<file path="src/rtl/decoder_nota_sustentado.sv">
// Registered note decoder with per-note sustain counters (polyphonic by default).
// Define NOTA_MONO_EN for monophonic, last-note-priority behaviour.
module decoder_nota_sustentado #(
    parameter int NUM_NOTES   = 12,
    parameter int IDX_W       = 4,
    parameter int HOLD_CYCLES = 1000,
    parameter int CNT_W       = 16
) (
    input  logic                               clock,
    input  logic                               reset,
    input  logic                               enable,
    input  logic [IDX_W-1:0]                   valor,
    input  logic                               valor_valid,
    input  logic                               soltar,
    output logic [NUM_NOTES-1:0]               nota,
    output logic                               ativo,
    output logic [$clog2(NUM_NOTES+1)-1:0]     n_ativas,
    output logic                               erro
);

    localparam int NW = $clog2(NUM_NOTES + 1);

    logic [CNT_W-1:0]     r_cnt     [NUM_NOTES];
    logic [CNT_W-1:0]     w_cntNext [NUM_NOTES];
    logic [NUM_NOTES-1:0] w_notaNext;
    logic [NW-1:0]        w_count;
    logic                 w_legal;
    logic                 w_outOfRange;

    // Release/disable clears first, then a legal strobe loads its counter.
    always_comb begin
        w_legal      = valor_valid && enable && (32'(valor) < 32'(NUM_NOTES));
        w_outOfRange = valor_valid && enable && (32'(valor) >= 32'(NUM_NOTES));
        w_notaNext   = '0;
        w_count      = '0;
        for (int i = 0; i < NUM_NOTES; i++) begin
            w_cntNext[i] = '0;
            if (enable && !soltar && (r_cnt[i] != '0)) begin
                w_cntNext[i] = r_cnt[i] - CNT_W'(1);
            end
`ifdef NOTA_MONO_EN
            if (w_legal) begin
                w_cntNext[i] = '0;
            end
`endif
            if (w_legal && (32'(valor) == 32'(i))) begin
                w_cntNext[i] = CNT_W'(HOLD_CYCLES);
            end
            w_notaNext[i] = (w_cntNext[i] != '0);
            w_count       = w_count + NW'(w_notaNext[i]);
        end
    end

    always_ff @(posedge clock or negedge reset) begin
        if (!reset) begin
            for (int i = 0; i < NUM_NOTES; i++) begin
                r_cnt[i] <= '0;
            end
            nota     <= '0;
            ativo    <= 1'b0;
            n_ativas <= '0;
            erro     <= 1'b0;
        end else begin
            for (int i = 0; i < NUM_NOTES; i++) begin
                r_cnt[i] <= w_cntNext[i];
            end
            nota     <= w_notaNext;
            ativo    <= |w_notaNext;
            n_ativas <= w_count;
            erro     <= w_outOfRange;
        end
    end

endmodule

</file>
<file path="config.mk">
export PLATFORM = asap7
export DESIGN_NAME = decoder_nota_sustentado
export DESIGN_NICKNAME = d
export VERILOG_FILES = /design/src/rtl/decoder_nota_sustentado.sv
export SDC_FILE = /design/constraint.sdc
export NUM_CORES = 1
export LEC_CHECK = 0
export BUFFER_PORTS_ARGS = -buffer_cell BUFx4_ASAP7_75t_R
export CORE_MARGIN = 1.2
export CORE_UTILIZATION = 58
export CORNER = WC
export CTS_BUF_LIST = BUFx2_ASAP7_75t_R BUFx4_ASAP7_75t_R BUFx8_ASAP7_75t_R
export CTS_CLUSTER_SIZE = 30
export DETAILED_ROUTE_END_ITERATION = 10
export PLACE_DENSITY = 0.8
export SLEW_MARGIN = 10
export SYNTH_ARGS = -nofsm -noshare
export SYNTH_HDL_FRONTEND = slang
export SYNTH_SLANG_ARGS = --single-unit
</file>
<file path="constraint.sdc">
# times in ps, capacitances in fF
create_clock -name clock -period 1170 [get_ports clock]
set_clock_uncertainty 15 [all_clocks]
set_input_delay 0 -clock clock [delete_from_list [all_inputs] [get_ports clock]]
set_output_delay 0 -clock clock [all_outputs]
set_load 2 [all_outputs]
</file>
<file path="asap7_excerpts/config.mk">
# Some lines of asap7/config.mk
# The design's config.mk overrides what is set with ?=.
export DONT_USE_CELLS          = *x1p*_ASAP7* *xp*_ASAP7*
export DONT_USE_CELLS          += SDF* ICG*
export MIN_ROUTING_LAYER       ?= M2
export MIN_CLK_ROUTING_LAYER   ?= M4
export MAX_ROUTING_LAYER       ?= M7
</file>
<file path="asap7_excerpts/tech.lef">
# Some lines of asap7/lef/asap7_tech_1x_201209.lef
LAYER M1
  TYPE ROUTING ;
  DIRECTION VERTICAL ;
  PITCH 0.036 ;
  WIDTH 0.018 ;
END M1
LAYER M2
  TYPE ROUTING ;
  DIRECTION HORIZONTAL ;
  WIDTH 0.018 ;
  PITCH 0.045 0.036 ;
END M2
LAYER M3
  TYPE ROUTING ;
  DIRECTION VERTICAL ;
  PITCH 0.036 ;
  WIDTH 0.018 ;
END M3
LAYER M4
  TYPE ROUTING ;
  DIRECTION HORIZONTAL ;
  PITCH 0.048 ;
  WIDTH 0.024 ;
END M4
LAYER M5
  TYPE ROUTING ;
  DIRECTION VERTICAL ;
  PITCH 0.048 ;
  WIDTH 0.024 ;
END M5
LAYER M6
  TYPE ROUTING ;
  DIRECTION HORIZONTAL ;
  PITCH 0.064 ;
  WIDTH 0.032 ;
END M6
LAYER M7
  TYPE ROUTING ;
  DIRECTION VERTICAL ;
  PITCH 0.064 ;
  WIDTH 0.032 ;
  TYPE ROUTING ;
  DIRECTION VERTICAL ;
END M7
# Some lines of asap7/lef/asap7sc7p5t_28_R_1x_220121a.lef
SITE asap7sc7p5t
  CLASS CORE ;
  SIZE 0.054 BY 0.270 ;
END asap7sc7p5t
</file>
<file path="asap7_excerpts/setRC.tcl">
# Some lines of asap7/setRC.tcl
# kohm/um and fF/um, for estimates until the routed wires are extracted.
set_layer_rc -layer M2 -resistance 4.62311E-02 -capacitance 1.84542E-01
set_layer_rc -layer M3 -resistance 3.63251E-02 -capacitance 1.53955E-01
set_layer_rc -layer M4 -resistance 2.03083E-02 -capacitance 1.89434E-01
set_layer_rc -layer M5 -resistance 1.93005E-02 -capacitance 1.71593E-01
set_layer_rc -layer M6 -resistance 1.18619E-02 -capacitance 1.76146E-01
set_layer_rc -layer M7 -resistance 1.25311E-02 -capacitance 1.47030E-01
set_wire_rc -signal -resistance 3.23151E-02 -capacitance 1.73323E-01
set_wire_rc -clock -resistance 5.13971E-02 -capacitance 1.44549E-01
</file>
<file path="asap7_excerpts/cells.lib">
/* An excerpt, not the whole library; the values are those that the flow read. Cells: for some kinds
   of gate, the type with the most instances after synthesis of the first run. Some cells of the
   worst setup path after layout of the first run are included. Delay tables are given for some arcs
   of that path, cut to the rows and columns near its slews and loads. Where several tables fit an
   arc's edges, the slowest sets its delay; tables that set no delay on this path are left out.
   Units and nominal conditions, the same in each file, are given once. Everything else is left out.
   */
/* asap7/lib/NLDM/asap7sc7p5t_INVBUF_RVT_SS_nldm_220122.lib.gz */
library (asap7sc7p5t_INVBUF_RVT_SS_nldm_211120) {
  delay_model : table_lookup;
  capacitive_load_unit (1,ff);
  leakage_power_unit : "1pW";
  time_unit : "1ps";
  voltage_unit : "1V";
  nom_temperature : 100;
  nom_voltage : 0.63;
  operating_conditions (PVT_0P63V_100C) {
    process : 1;
    temperature : 100;
    voltage : 0.63;
  }
  lu_table_template (delay_template_7x7_x1) {
    variable_1 : input_net_transition;
    variable_2 : total_output_net_capacitance;
  }
  cell (INVx1_ASAP7_75t_R) {
    area : 0.04374;
    leakage_power () {
      value : 707.158;
    }
    pin (Y) {
      direction : output;
      function : "!A";
      timing () {
        related_pin : "A";
        timing_sense : negative_unate;
        timing_type : combinational;
        cell_rise (delay_template_7x7_x1) {
          index_1 ("40, 80");
          index_2 ("1.44, 2.88");
          values ( \
            "26.8262, 36.9058", \
            "36.0015, 49.924" \
          );
        }
      }
    }
    pin (A) {
      direction : input;
      capacitance : 0.578766;
    }
  }
}
/* asap7/lib/NLDM/asap7sc7p5t_SEQ_RVT_SS_nldm_220123.lib */
library (asap7sc7p5t_SEQ_RVT_SS_nldm_220123) {
  lu_table_template (delay_template_7x7) {
    variable_1 : input_net_transition;
    variable_2 : total_output_net_capacitance;
  }
  cell (DFFASRHQNx1_ASAP7_75t_R) {
    area : 0.37908;
    leakage_power () {
      value : 4004.39;
    }
    pin (QN) {
      direction : output;
      function : "IQN";
      timing () {
        related_pin : "CLK";
        timing_sense : non_unate;
        timing_type : rising_edge;
        cell_rise (delay_template_7x7) {
          index_1 ("20, 40, 80");
          index_2 ("1.44, 2.88, 5.76");
          values ( \
            "89.1247, 102.605, 124.919", \
            "96.0466, 109.524, 131.846", \
            "106.946, 120.426, 142.748" \
          );
        }
      }
    }
    pin (CLK) {
      direction : input;
      capacitance : 0.433982;
    }
    pin (D) {
      direction : input;
      capacitance : 0.527811;
    }
    pin (RESETN) {
      direction : input;
      capacitance : 0.704025;
    }
    pin (SETN) {
      direction : input;
      capacitance : 1.02641;
    }
    ff (IQN,IQNN) {
      clear : "!SETN";
      clocked_on : "CLK";
      next_state : "!D";
      preset : "!RESETN";
    }
  }
}
/* asap7/lib/NLDM/asap7sc7p5t_SIMPLE_RVT_SS_nldm_211120.lib.gz */
library (asap7sc7p5t_SIMPLE_RVT_SS_nldm_211120) {
  lu_table_template (delay_template_7x7_x1) {
    variable_1 : input_net_transition;
    variable_2 : total_output_net_capacitance;
  }
  cell (AND2x2_ASAP7_75t_R) {
    area : 0.08748;
    leakage_power () {
      value : 2258.46;
    }
    pin (Y) {
      direction : output;
      function : "(A * B)";
    }
    pin (A) {
      direction : input;
      capacitance : 0.447496;
    }
    pin (B) {
      direction : input;
      capacitance : 0.490388;
    }
  }
  cell (AND4x1_ASAP7_75t_R) {
    area : 0.10206;
    pin (Y) {
      direction : output;
      function : "(A * B * C * D)";
      timing () {
        related_pin : "B";
        timing_sense : positive_unate;
        timing_type : combinational;
        cell_rise (delay_template_7x7_x1) {
          index_1 ("20, 40, 80");
          index_2 ("0.72, 1.44, 2.88, 5.76");
          values ( \
            "44.5637, 51.158, 62.1317, 81.7258", \
            "49.3543, 55.7968, 66.75, 86.3224", \
            "57.5649, 64.2542, 75.4826, 95.1994" \
          );
        }
      }
    }
    pin (A) {
      direction : input;
      capacitance : 0.553061;
    }
    pin (B) {
      direction : input;
      capacitance : 0.510941;
    }
    pin (C) {
      direction : input;
      capacitance : 0.507309;
    }
    pin (D) {
      direction : input;
      capacitance : 0.526481;
    }
  }
  cell (FAx1_ASAP7_75t_R) {
    area : 0.20412;
    pin (CON) {
      direction : output;
      function : "(!A * !B) + (!A * !CI) + (!B * !CI)";
      timing () {
        related_pin : "A";
        timing_sense : negative_unate;
        timing_type : combinational;
        when : "(B * !CI)";
        cell_rise (delay_template_7x7_x1) {
          index_1 ("20, 40, 80");
          index_2 ("0.72, 1.44, 2.88");
          values ( \
            "33.7142, 43.0608, 61.5018", \
            "39.079, 48.4331, 66.912", \
            "47.6236, 58.2134, 76.9803" \
          );
        }
      }
    }
    pin (SN) {
      direction : output;
      function : "(A * B * !CI) + (A * !B * CI) + (!A * B * CI) + (!A * !B * !CI)";
    }
    pin (A) {
      direction : input;
      capacitance : 1.68142;
    }
    pin (B) {
      direction : input;
      capacitance : 1.83977;
    }
    pin (CI) {
      direction : input;
      capacitance : 1.3961;
    }
  }
  cell (NAND2x1_ASAP7_75t_R) {
    area : 0.08748;
    pin (Y) {
      direction : output;
      function : "(!A) + (!B)";
      timing () {
        related_pin : "B";
        timing_sense : negative_unate;
        timing_type : combinational;
        cell_fall (delay_template_7x7_x1) {
          index_1 ("40, 80");
          index_2 ("1.44, 2.88");
          values ( \
            "22.6604, 30.5918", \
            "29.4689, 40.4363" \
          );
        }
      }
    }
    pin (A) {
      direction : input;
      capacitance : 0.924899;
    }
    pin (B) {
      direction : input;
      capacitance : 0.924444;
    }
  }
  cell (XNOR2x2_ASAP7_75t_R) {
    area : 0.16038;
    leakage_power () {
      value : 3279.96;
    }
    pin (Y) {
      direction : output;
      function : "(A * B) + (!A * !B)";
    }
    pin (A) {
      direction : input;
      capacitance : 0.902191;
    }
    pin (B) {
      direction : input;
      capacitance : 0.858791;
    }
  }
}
</file>
[Cells and area after synthesis of the first run, for the excerpt's cell types]
Instances and area
  DFFASRHQNx1: number 210, total area 79.607 µm²
  XNOR2x2: number 110, total area 17.642 µm²
  AND2x2: number 108, total area 9.448 µm²
  INVx1: number 81, total area 3.543 µm²
  AND4x1: number 60, total area 6.124 µm²
  NAND2x1: number 24, total area 2.100 µm²
  FAx1: number 7, total area 1.429 µm²
  types not in the excerpt (28): number 486, total area 50.111 µm²
  total: number 1086, total area 170.003 µm²

[Slew, load and delay along the final worst setup path of the first run]
Extracted parasitics: loads include the wires, and delays are computed at the effective capacitance, not at the whole load.
Start of the path
  kind: register to register
  launch clock arrival: 141.6 ps
Arcs
  DFFASRHQNx1: arc CLK to QN, transitions rise to rise, wire delay to the input 0.0 ps, slew at the input 22.7 ps, load capacitance 1.92 fF, arc delay 94.5 ps
  AND5x2: arc E to Y, transitions rise to rise, wire delay to the input 0.3 ps, slew at the input 49.1 ps, load capacitance 3.35 fF, arc delay 73.8 ps
  AND5x2: arc A to Y, transitions rise to rise, wire delay to the input 0.6 ps, slew at the input 38.8 ps, load capacitance 3.95 fF, arc delay 63.4 ps
  AND4x1: arc B to Y, transitions rise to rise, wire delay to the input 0.2 ps, slew at the input 43.3 ps, load capacitance 1.56 fF, arc delay 57.4 ps
  XNOR2x2: arc B to Y, transitions rise to fall, wire delay to the input 0.1 ps, slew at the input 35.6 ps, load capacitance 1.07 fF, arc delay 58.7 ps
  AND2x4: arc B to Y, transitions fall to fall, wire delay to the input 0.1 ps, slew at the input 17.4 ps, load capacitance 1.34 fF, arc delay 29.0 ps
  OR5x1: arc A to Y, transitions fall to fall, wire delay to the input 0.1 ps, slew at the input 11.5 ps, load capacitance 0.67 fF, arc delay 59.0 ps
  OR3x1: arc A to Y, transitions fall to fall, wire delay to the input 0.1 ps, slew at the input 25.0 ps, load capacitance 3.07 fF, arc delay 59.8 ps
  FAx1: arc A to CON, transitions fall to rise, wire delay to the input 0.8 ps, slew at the input 43.0 ps, load capacitance 1.71 fF, arc delay 52.7 ps
  FAx1: arc CON to SN, transitions rise to fall, wire delay to the input 0.0 ps, slew at the input 84.4 ps, load capacitance 1.46 fF, arc delay 41.4 ps
  FAx1: arc CI to SN, transitions fall to rise, wire delay to the input 0.1 ps, slew at the input 75.5 ps, load capacitance 0.78 fF, arc delay 72.4 ps
  BUFx2: arc A to Y, transitions rise to rise, wire delay to the input 0.1 ps, slew at the input 68.1 ps, load capacitance 1.46 fF, arc delay 43.9 ps
  FAx1: arc CI to CON, transitions rise to fall, wire delay to the input 0.1 ps, slew at the input 18.6 ps, load capacitance 1.51 fF, arc delay 31.5 ps
  FAx1: arc CON to SN, transitions fall to rise, wire delay to the input 0.0 ps, slew at the input 52.2 ps, load capacitance 0.72 fF, arc delay 30.3 ps
  INVx1: arc A to Y, transitions rise to fall, wire delay to the input 0.1 ps, slew at the input 59.0 ps, load capacitance 1.99 fF, arc delay 31.4 ps
  FAx1: arc A to CON, transitions fall to rise, wire delay to the input 0.2 ps, slew at the input 34.8 ps, load capacitance 2.50 fF, arc delay 60.6 ps
  FAx1: arc CON to SN, transitions rise to fall, wire delay to the input 0.0 ps, slew at the input 104.9 ps, load capacitance 1.46 fF, arc delay 45.0 ps
  INVx1: arc A to Y, transitions fall to rise, wire delay to the input 0.1 ps, slew at the input 76.3 ps, load capacitance 1.64 fF, arc delay 37.0 ps
  NAND2x1: arc B to Y, transitions rise to fall, wire delay to the input 0.1 ps, slew at the input 44.6 ps, load capacitance 2.66 fF, arc delay 30.4 ps
  FAx1: arc A to CON, transitions fall to rise, wire delay to the input 0.1 ps, slew at the input 41.5 ps, load capacitance 0.98 fF, arc delay 42.8 ps
  XNOR2x2: arc B to Y, transitions rise to fall, wire delay to the input 0.1 ps, slew at the input 69.9 ps, load capacitance 0.85 fF, arc delay 64.8 ps
  XNOR2x2: arc B to Y, transitions fall to rise, wire delay to the input 0.1 ps, slew at the input 17.8 ps, load capacitance 0.57 fF, arc delay 43.0 ps
End of the path
  arrival time: 1267.9 ps
  required time: 1261.9 ps
  setup slack: -5.9 ps

==> results of run 1 <==
[critical path, delay by kind of cell, from the launching register on]
family | cells | cell delay, ps
DFF | 1 | 94
and+or+nand+nor | 7 | 373
adders and majority gates | 5 | 377
buffers and inverters | 3 | 112
xor gates and xnor gates | 3 | 167
[worst min path at each step]
stage / slack, ps / depth (start not counted) / endpoint
2_1_floorplan: -43 / 0 / ativo
3_3_place_gp: 30 / 1 / r_cnt[85]
3_5_place_dp: 29 / 1 / r_cnt[176]
4_1_cts: 0.6 / 5 / r_cnt[72]
5_1_grt: 2 / 5 / r_cnt[71]
6_report: -8 / 6 / r_cnt[191]
[layout make-up]
type / count / area [sq um] / area share
Timing Repair Buffer: 115 / 9.48 / 0.0479
Clock inverter: 7 / 0.496 / 0.00250
Clock buffer: 42 / 6.82 / 0.0345
Tap cell: 124 / 3.62 / 0.0183
Sequential cell: 210 / 79.6 / 0.402
Inverter: 81 / 3.56 / 0.0180
Tie cell: 210 / 9.19 / 0.0464
Multi-Input combinational cell: 764 / 85.1 / 0.430
[kinds of logic after synthesis]
| family | count (synthesis) |
|---|---|
| compound gates | 200 |
| xor+xnor | 122 |
| fa+ha+maj | 8 |
| buf+inv | 111 |
| flops | 210 |
| other cells | 1 |
| simple gates | 434 |
[layer usage]
layer | global-route usage | part of all wire
M2 | 0.236 | 0.37
M5 | 0.0136 | 0.017
M7 | 0 | 0
M6 | 0 | 0
M3 | 0.192 | 0.50
M4 | 0.0198 | 0.11
[layout by cell type (no fill, tap or decap), drive strengths merged]
master | netlist | layout
DFFASRHQN | 210 | 210
TIEHI | 1 | 210
BUF | 30 | 157
XNOR2 | 110 | 110
AND2 | 108 | 108
INV | 81 | 88
AND3 | 86 | 86
AO21 | 77 | 77
AND4 | 60 | 60
AOI21 | 48 | 48
AND5 | 47 | 47
OA21 | 41 | 41
NOR2 | 29 | 29
NAND2 | 24 | 24
OR3 | 24 | 24
OR2 | 21 | 21
OR4 | 13 | 13
XOR2 | 12 | 12
OAI21 | 12 | 12
AOI211 | 10 | 10
OR5 | 10 | 10
NOR3 | 7 | 7
FA | 7 | 7
NAND3 | 5 | 5
AOI22 | 3 | 3
OA211 | 2 | 2
AO211 | 2 | 2
AO221 | 1 | 1
AO22 | 1 | 1
OA31 | 1 | 1
AO31 | 1 | 1
MAJ | 1 | 1
OAI22 | 1 | 1
[metrics by stage]
step | instances | setup WS, ps | instance area [sq um]
4_1_cts | 1550 | 3.66 | 198
3_3_place_gp | 1463 | -13.6 | 187
6_report | 1553 | -5.93 | 198
5_1_grt | 1553 | -47.4 | 198
3_5_place_dp | 1463 | -45.5 | 187
2_1_floorplan | 1295 | -22.0 | 180
[sequential cells by signal, summed over array words and instances, names as in the netlist]
register,count
nota,12
r_cnt,192
n_ativas,4
erro,1
ativo,1
[timing repair]
action / in CTS / in global routing
hold endpoints to repair: 199 / 0
setup endpoints to repair: 1 / 1
setup buffers: 8 / 3
pin swaps: 5 / 10
hold buffers: 30 / 0
==> parameters.txt, run 1 <==
Parameter                              Value

Status
  Run status    complete, but fails checks
  Failing checks    hold timing, setup timing

STA
  Setup slack after layout    -5.93 ps
  Final Max Slew Viols    0
  Summed negative setup slack over all endpoints    -5.93 ps
  Achievable frequency    0.850 GHz
  Shortest clock period the worst path allows after layout    1176 ps
  Unrepaired setup endpoints after global routing    yes
  Worst slew margin relative to its limit    0.0924
  Transition time at the pin with the least slew margin    290 ps
  Fin crit share    1.01
  Final Hold Viols    5
  Final worst hold slack    -7.71 ps
  Setup violation total in the final timing report    1

Critical path
  Reg-to-reg endpoint    n_ativas[2]
  CP max FO    6
  Most repeated library cell on the critical path    FAx1
  Type of the worst setup path    reg2reg
  Cell count of the worst reg-to-reg path    18
  CP max-delay cell    FAx1
  Slowest cell delay on critical path    106 ps
  Category of the worst setup path launch point    flop
  Worst Setup EP    n_ativas[2]
  Critical path launch point    r_cnt[64]
  Critical path endpoint category    flop
  FF-to-FF setup slack    -6 ps
  FF-to-FF Start    r_cnt[64]
  Cell-by-cell listing of the critical path    AND5x2 -> AND5x2 -> AND4x1 -> XNOR2x2 -> AND2x4 -> OR5x1 -> OR3x1 -> FAx1 -> FAx1 -> BUFx2 -> FAx1 -> INVx1 -> FAx1 -> INVx1 -> NAND2x1 -> FAx1 -> XNOR2x2 -> XNOR2x2
  Arrival @ worst endpoint    1268 ps
  Required arrival time at the worst endpoint    1262 ps

Routing
  Total wire length    3000 microns
  Total length of routed M4 wires    321 microns
  Total vias in the final route    11389
  First-pass detailed-route iteration total    4
  Detailed router's first-iteration violation count    329
  Detail Route Antenna Nets    0
  M2 WL    1120 microns
  Average detailed-routed wire length per instance    1.93 microns
  Sum of M3 wire segment lengths after detailed routing    1510 microns
  Post-DR vias/cell    7.33
  Remaining DRCs    0

Synthesis
  Synth top cells by count    210 x DFFASRHQNx1, 110 x XNOR2x2, 108 x AND2x2, 86 x AND3x1, 81 x INVx1
  Area leader, netlist    DFFASRHQNx1
  Compound-cell area share of the yosys netlist    0.128
  Number of warnings reported in the yosys synthesis log    1
  Count leader, synth    DFFASRHQNx1
  Syn Std Cell Area    170 sq um
  Top cell type's share of synthesized area    0.468
  Main combinational cell family by area after synthesis    simple AND/OR/NAND/NOR gates
  Fraction of the mapped netlist area in simple logic gates    0.246
  Synthesized area per cell    0.157 sq um
  Top area cells in the synthesized netlist    DFFASRHQNx1 47%, XNOR2x2 10%, AND2x2 5.6%
  Number of distinct standard cells referenced by the synthesized netlist    35
  Adder and majority gate portion of the synthesized area    0.00918
  Flip-flop and latch count after synthesis    210
  Sequential-to-total area share from yosys stat    0.468
  Number of standard cells after synthesis    1086
  Most used flip-flop cell after synthesis    DFFASRHQNx1
  Async set-or-reset flop fraction in the synthesized netlist    1.00
  Area share of xor/xnor cells in the synthesized design    0.115

Min path
  Class of the most critical hold timing path    in2async

Global routing
  Overall routing resource usage    0.0942
  First-pass GRT wire length    4960 microns
  Largest net degree at the start of global routing    96
  Sum of overflow across all layers after global routing    0
  Number of global-route vias before repair    10317

Finish
  Ratio of cells with drive above 1 in the final layout    0.328
  Nets    1425
  Number of filler instances in the final layout    1443
  Relative area change from synthesis to final layout    16.4%
  Antenna diodes    0
  End-of-flow core utilization    0.693

Job
  Max-cap violations    0

Floorplanning
  I/O pins    27
  Placeable Area    286 sq um
  Number of placement rows    62
  Die area    381 sq um
  Effective utilization at floorplan    0.595
  Die extent in y    19.5 microns
  Die Width    19.5 microns

Clock tree
  Register clock-pin slew on the reported worst setup and hold paths    23 ps
  Buffer type at the clock tree root    BUFx4
  Number of buffers between clock root and the deepest sink    3
  Total CTS buffers    27
  TritonCTS clock tree    done
  Source-to-sink clock delay at the later pin of the worst-skew pair    142 ps
  Clk sinks    210
  Clock H-tree levels    1

Place
  Final Wtd Congestion    0.568
  Buffers on Ports    26
  Half-perimeter wire length after placement    2130 microns
Power of run 1 is left out: the tool's default activity adds up to more than one toggle a clock period on the data nets, which glitch-free logic cannot reach.
==> run 2: changes to the inputs <==
--- a/config.mk
+++ b/config.mk
@@ -6,13 +6,15 @@
 export NUM_CORES = 1
 export LEC_CHECK = 0
 export BUFFER_PORTS_ARGS = -buffer_cell BUFx4_ASAP7_75t_R
+export CELL_PAD_IN_SITES_DETAIL_PLACEMENT = 0
+export CELL_PAD_IN_SITES_GLOBAL_PLACEMENT = 1
 export CORE_MARGIN = 1.2
-export CORE_UTILIZATION = 58
+export CORE_UTILIZATION = 49
 export CORNER = WC
 export CTS_BUF_LIST = BUFx2_ASAP7_75t_R BUFx4_ASAP7_75t_R BUFx8_ASAP7_75t_R
 export CTS_CLUSTER_SIZE = 30
 export DETAILED_ROUTE_END_ITERATION = 10
-export PLACE_DENSITY = 0.8
+export PLACE_DENSITY_LB_ADDON = 0.1
 export SLEW_MARGIN = 10
 export SYNTH_ARGS = -nofsm -noshare
 export SYNTH_HDL_FRONTEND = slang
==> run 2 against run 1 <==
The flow now finishes without violations. Global-route usage fell by 0.87 points. Sequential share of layout area shrank 0.25 points. Utilization fell by 11 points.
==> parameters.txt, run 2 (same netlist as run 1, synthesis figures left out) <==
Parameter                              Value

STA
  Worst slew margin relative to its limit    0.274 (was 0.0924)
  Transition time at the pin with the least slew margin    232 ps (was 290 ps)
  Final Hold Viols    0 (was 5)
  Unrepaired setup endpoints after global routing    yes (unchanged)
  Fin crit share    0.998 (was 1.01)
  Shortest clock period the worst path allows after layout    1168 ps (was 1176 ps)
  Final Max Slew Viols    0 (unchanged)
  Setup violation total in the final timing report    0 (was 1)
  Achievable frequency    0.857 GHz (was 0.850 GHz)

Critical path
  CP max-delay cell    FAx1 (unchanged)
  Cell-by-cell listing of the critical path    AND5x2 -> BUFx2 -> XNOR2x2 -> OR4x1 -> OA21x2 -> OR3x1 -> OR5x1 -> INVx2 -> FAx1 -> INVx1 -> FAx1 -> FAx1 -> INVx1 -> FAx1 -> INVx1 -> NAND2x1 -> FAx1 -> XNOR2x2 -> XNOR2x2 (was AND5x2 -> AND5x2 -> AND4x1 -> XNOR2x2 -> AND2x4 -> OR5x1 -> OR3x1 -> FAx1 -> FAx1 -> BUFx2 -> FAx1 -> INVx1 -> FAx1 -> INVx1 -> NAND2x1 -> FAx1 -> XNOR2x2 -> XNOR2x2)
  Critical path endpoint category    flop (unchanged)
  Reg-to-reg endpoint    n_ativas[2] (unchanged)
  Category of the worst setup path launch point    flop (unchanged)
  Type of the worst setup path    reg2reg (unchanged)
  Arrival @ worst endpoint    1263 ps (was 1268 ps)
  CP max FO    5 (was 6)
  Cell count of the worst reg-to-reg path    19 (was 18)
  Most repeated library cell on the critical path    FAx1 (unchanged)
  Worst Setup EP    n_ativas[2] (unchanged)
  Critical path launch point    r_cnt[164] (was r_cnt[64])
  Slowest cell delay on critical path    101 ps (was 106 ps)
  FF-to-FF setup slack    2 ps (was -6 ps)
  Required arrival time at the worst endpoint    1266 ps (was 1262 ps)
  FF-to-FF Start    r_cnt[164] (was r_cnt[64])

Clock tree
  Source-to-sink clock delay at the later pin of the worst-skew pair    149 ps (was 142 ps)
  Register clock-pin slew on the reported worst setup and hold paths    23 ps (about the same)
  Buffer type at the clock tree root    BUFx4 (unchanged)
  Clk sinks    210 (unchanged)
  TritonCTS clock tree    done (unchanged)
  Total CTS buffers    28 (was 27)
  Number of buffers between clock root and the deepest sink    3 (unchanged)
  Clock H-tree levels    1 (unchanged)

Global routing
  Global-route M2 utilization    0.217 (was 0.236)
  Global route hottest layer    M2 (unchanged)
  GR Util M3    0.172 (was 0.192)
  Global routing M4 resource utilization    0.0154 (was 0.0198)
  Largest net degree at the start of global routing    84 (was 96)
  Sum of overflow across all layers after global routing    0 (unchanged)
  Overall routing resource usage    0.0855 (was 0.0942)
  First-pass GRT wire length    5050 microns (was 4960 microns)
  Number of global-route vias before repair    10253 (was 10317)

Job
  Max-cap violations    0 (unchanged)

Place
  Half-perimeter wire length after placement    2230 microns (was 2130 microns)
  Final Wtd Congestion    0.551 (was 0.568)
  Buffers on Ports    26 (unchanged)
  Placed instance count    1479 (was 1463)

Floorplanning
  Die area    442 sq um (was 381 sq um)
  Number of placement rows    68 (was 62)
  Die Width    21.0 microns (was 19.5 microns)
  Placeable Area    341 sq um (was 286 sq um)
  Die extent in y    21.0 microns (was 19.5 microns)
  Effective utilization at floorplan    0.498 (was 0.595)
  I/O pins    27 (unchanged)

Routing
  Post-DR vias/cell    7.17 (was 7.33)
  Total wire length    3140 microns (was 3000 microns)
  Detail Route Antenna Nets    0 (unchanged)
  Detailed router's first-iteration violation count    207 (was 329)
  First-pass detailed-route iteration total    4 (unchanged)
  Total vias in the final route    11367 (was 11389)
  Average detailed-routed wire length per instance    1.98 microns (was 1.93 microns)
  Remaining DRCs    0 (unchanged)

Finish
  Number of flip-flops in the largest register    192 (unchanged)
  Finished Layout Cells    1585 (was 1553)
  Biggest regs    r_cnt (192), nota (12), n_ativas (4) (unchanged)
  FF+latch area    79.6 sq um (unchanged)
  Ratio of cells with drive above 1 in the final layout    0.338 (was 0.328)
  Relative area change from synthesis to final layout    17.2% (was 16.4%)
  Number of filler instances in the final layout    1851 (was 1443)
  Multi-input gate area    85.2 sq um (was 85.1 sq um)
  Commonest cells after routing, fill and taps aside    210 x DFFASRHQNx1, 210 x TIEHIx1, 113 x BUFx2 (was 210 x DFFASRHQNx1, 210 x TIEHIx1, 110 x XNOR2x2)
  Antenna diodes    0 (unchanged)
  Largest register by flop count    r_cnt (unchanged)
  Nets    1444 (was 1425)

Min path
  Class of the most critical hold timing path    in2reg (was in2async)

Status
  Run status    finished clean (was complete, but fails checks)
==> run 2: changes by cell type in the layout (fill, tap and decap cells not counted), moves of 3 or more <==
cell and delta:
INVx3 -3, BUFx8 -5, INVx2 +3, BUFx3 -3
BUFx2 +27
==> run 2: metrics by stage <==
step,setup WS (ps),setup TNS (ps),cell area (sq um),hold slack (ps),utilization
after floorplan,-22.0,-22.0,180,-43.2,-
after global placement,-32.6,-32.6,188,20.3,0.551
after detailed placement,-57.3,-65.1,188,20.7,0.551
after CTS,-3.93,-3.93,198,0.144,0.582
after global routing,-38.4,-38.4,199,3.19,0.584
final,2.48,0,199,14.1,0.584
==> run 2: per-layer routing <==
metal,share of wire,wire [microns]
M6,0,0
M3,0.49,1540
M5,0.020,62
M2,0.42,1310
M4,0.073,229
M7,0,0
==> run 2: layout make-up <==
cell class,count,area share
Tap cell,136,0.0199
Timing Repair Buffer,133,0.0542
Multi-Input combinational cell,764,0.428
Tie cell,210,0.0461
Clock inverter,7,0.00220
Sequential cell,210,0.400
Clock buffer,44,0.0324
Inverter,81,0.0179
==> run 2: worst max-delay path, delay by kind of cell, from the launching register on <==
kind / cells / cell delay (ps)
xor+xnor: 3 / 168
compound gates: 1 / 39
fa+ha+maj: 5 / 375
buf+inv: 5 / 158
simple gates: 5 / 286
flops: 1 / 92
==> run 2: timing repair <==
item,in CTS,in global routing
hold endpoints to repair,250,13
setup buffers,9,5
pin swaps,8,3
hold buffers,37,4
endpoints found under the setup margin,3,2
==> run 2: worst min path at each step <==
stage / start / depth (start not counted) / end
floorplan: reset / 0 / ativo
global placement: reset / 1 / r_cnt[12]
detailed placement: reset / 1 / r_cnt[12]
CTS: reset / 6 / r_cnt[11]
global route: valor[0] / 7 / r_cnt[54]
finish: valor[0] / 7 / r_cnt[54]
Power of run 2 is left out for the same reason.
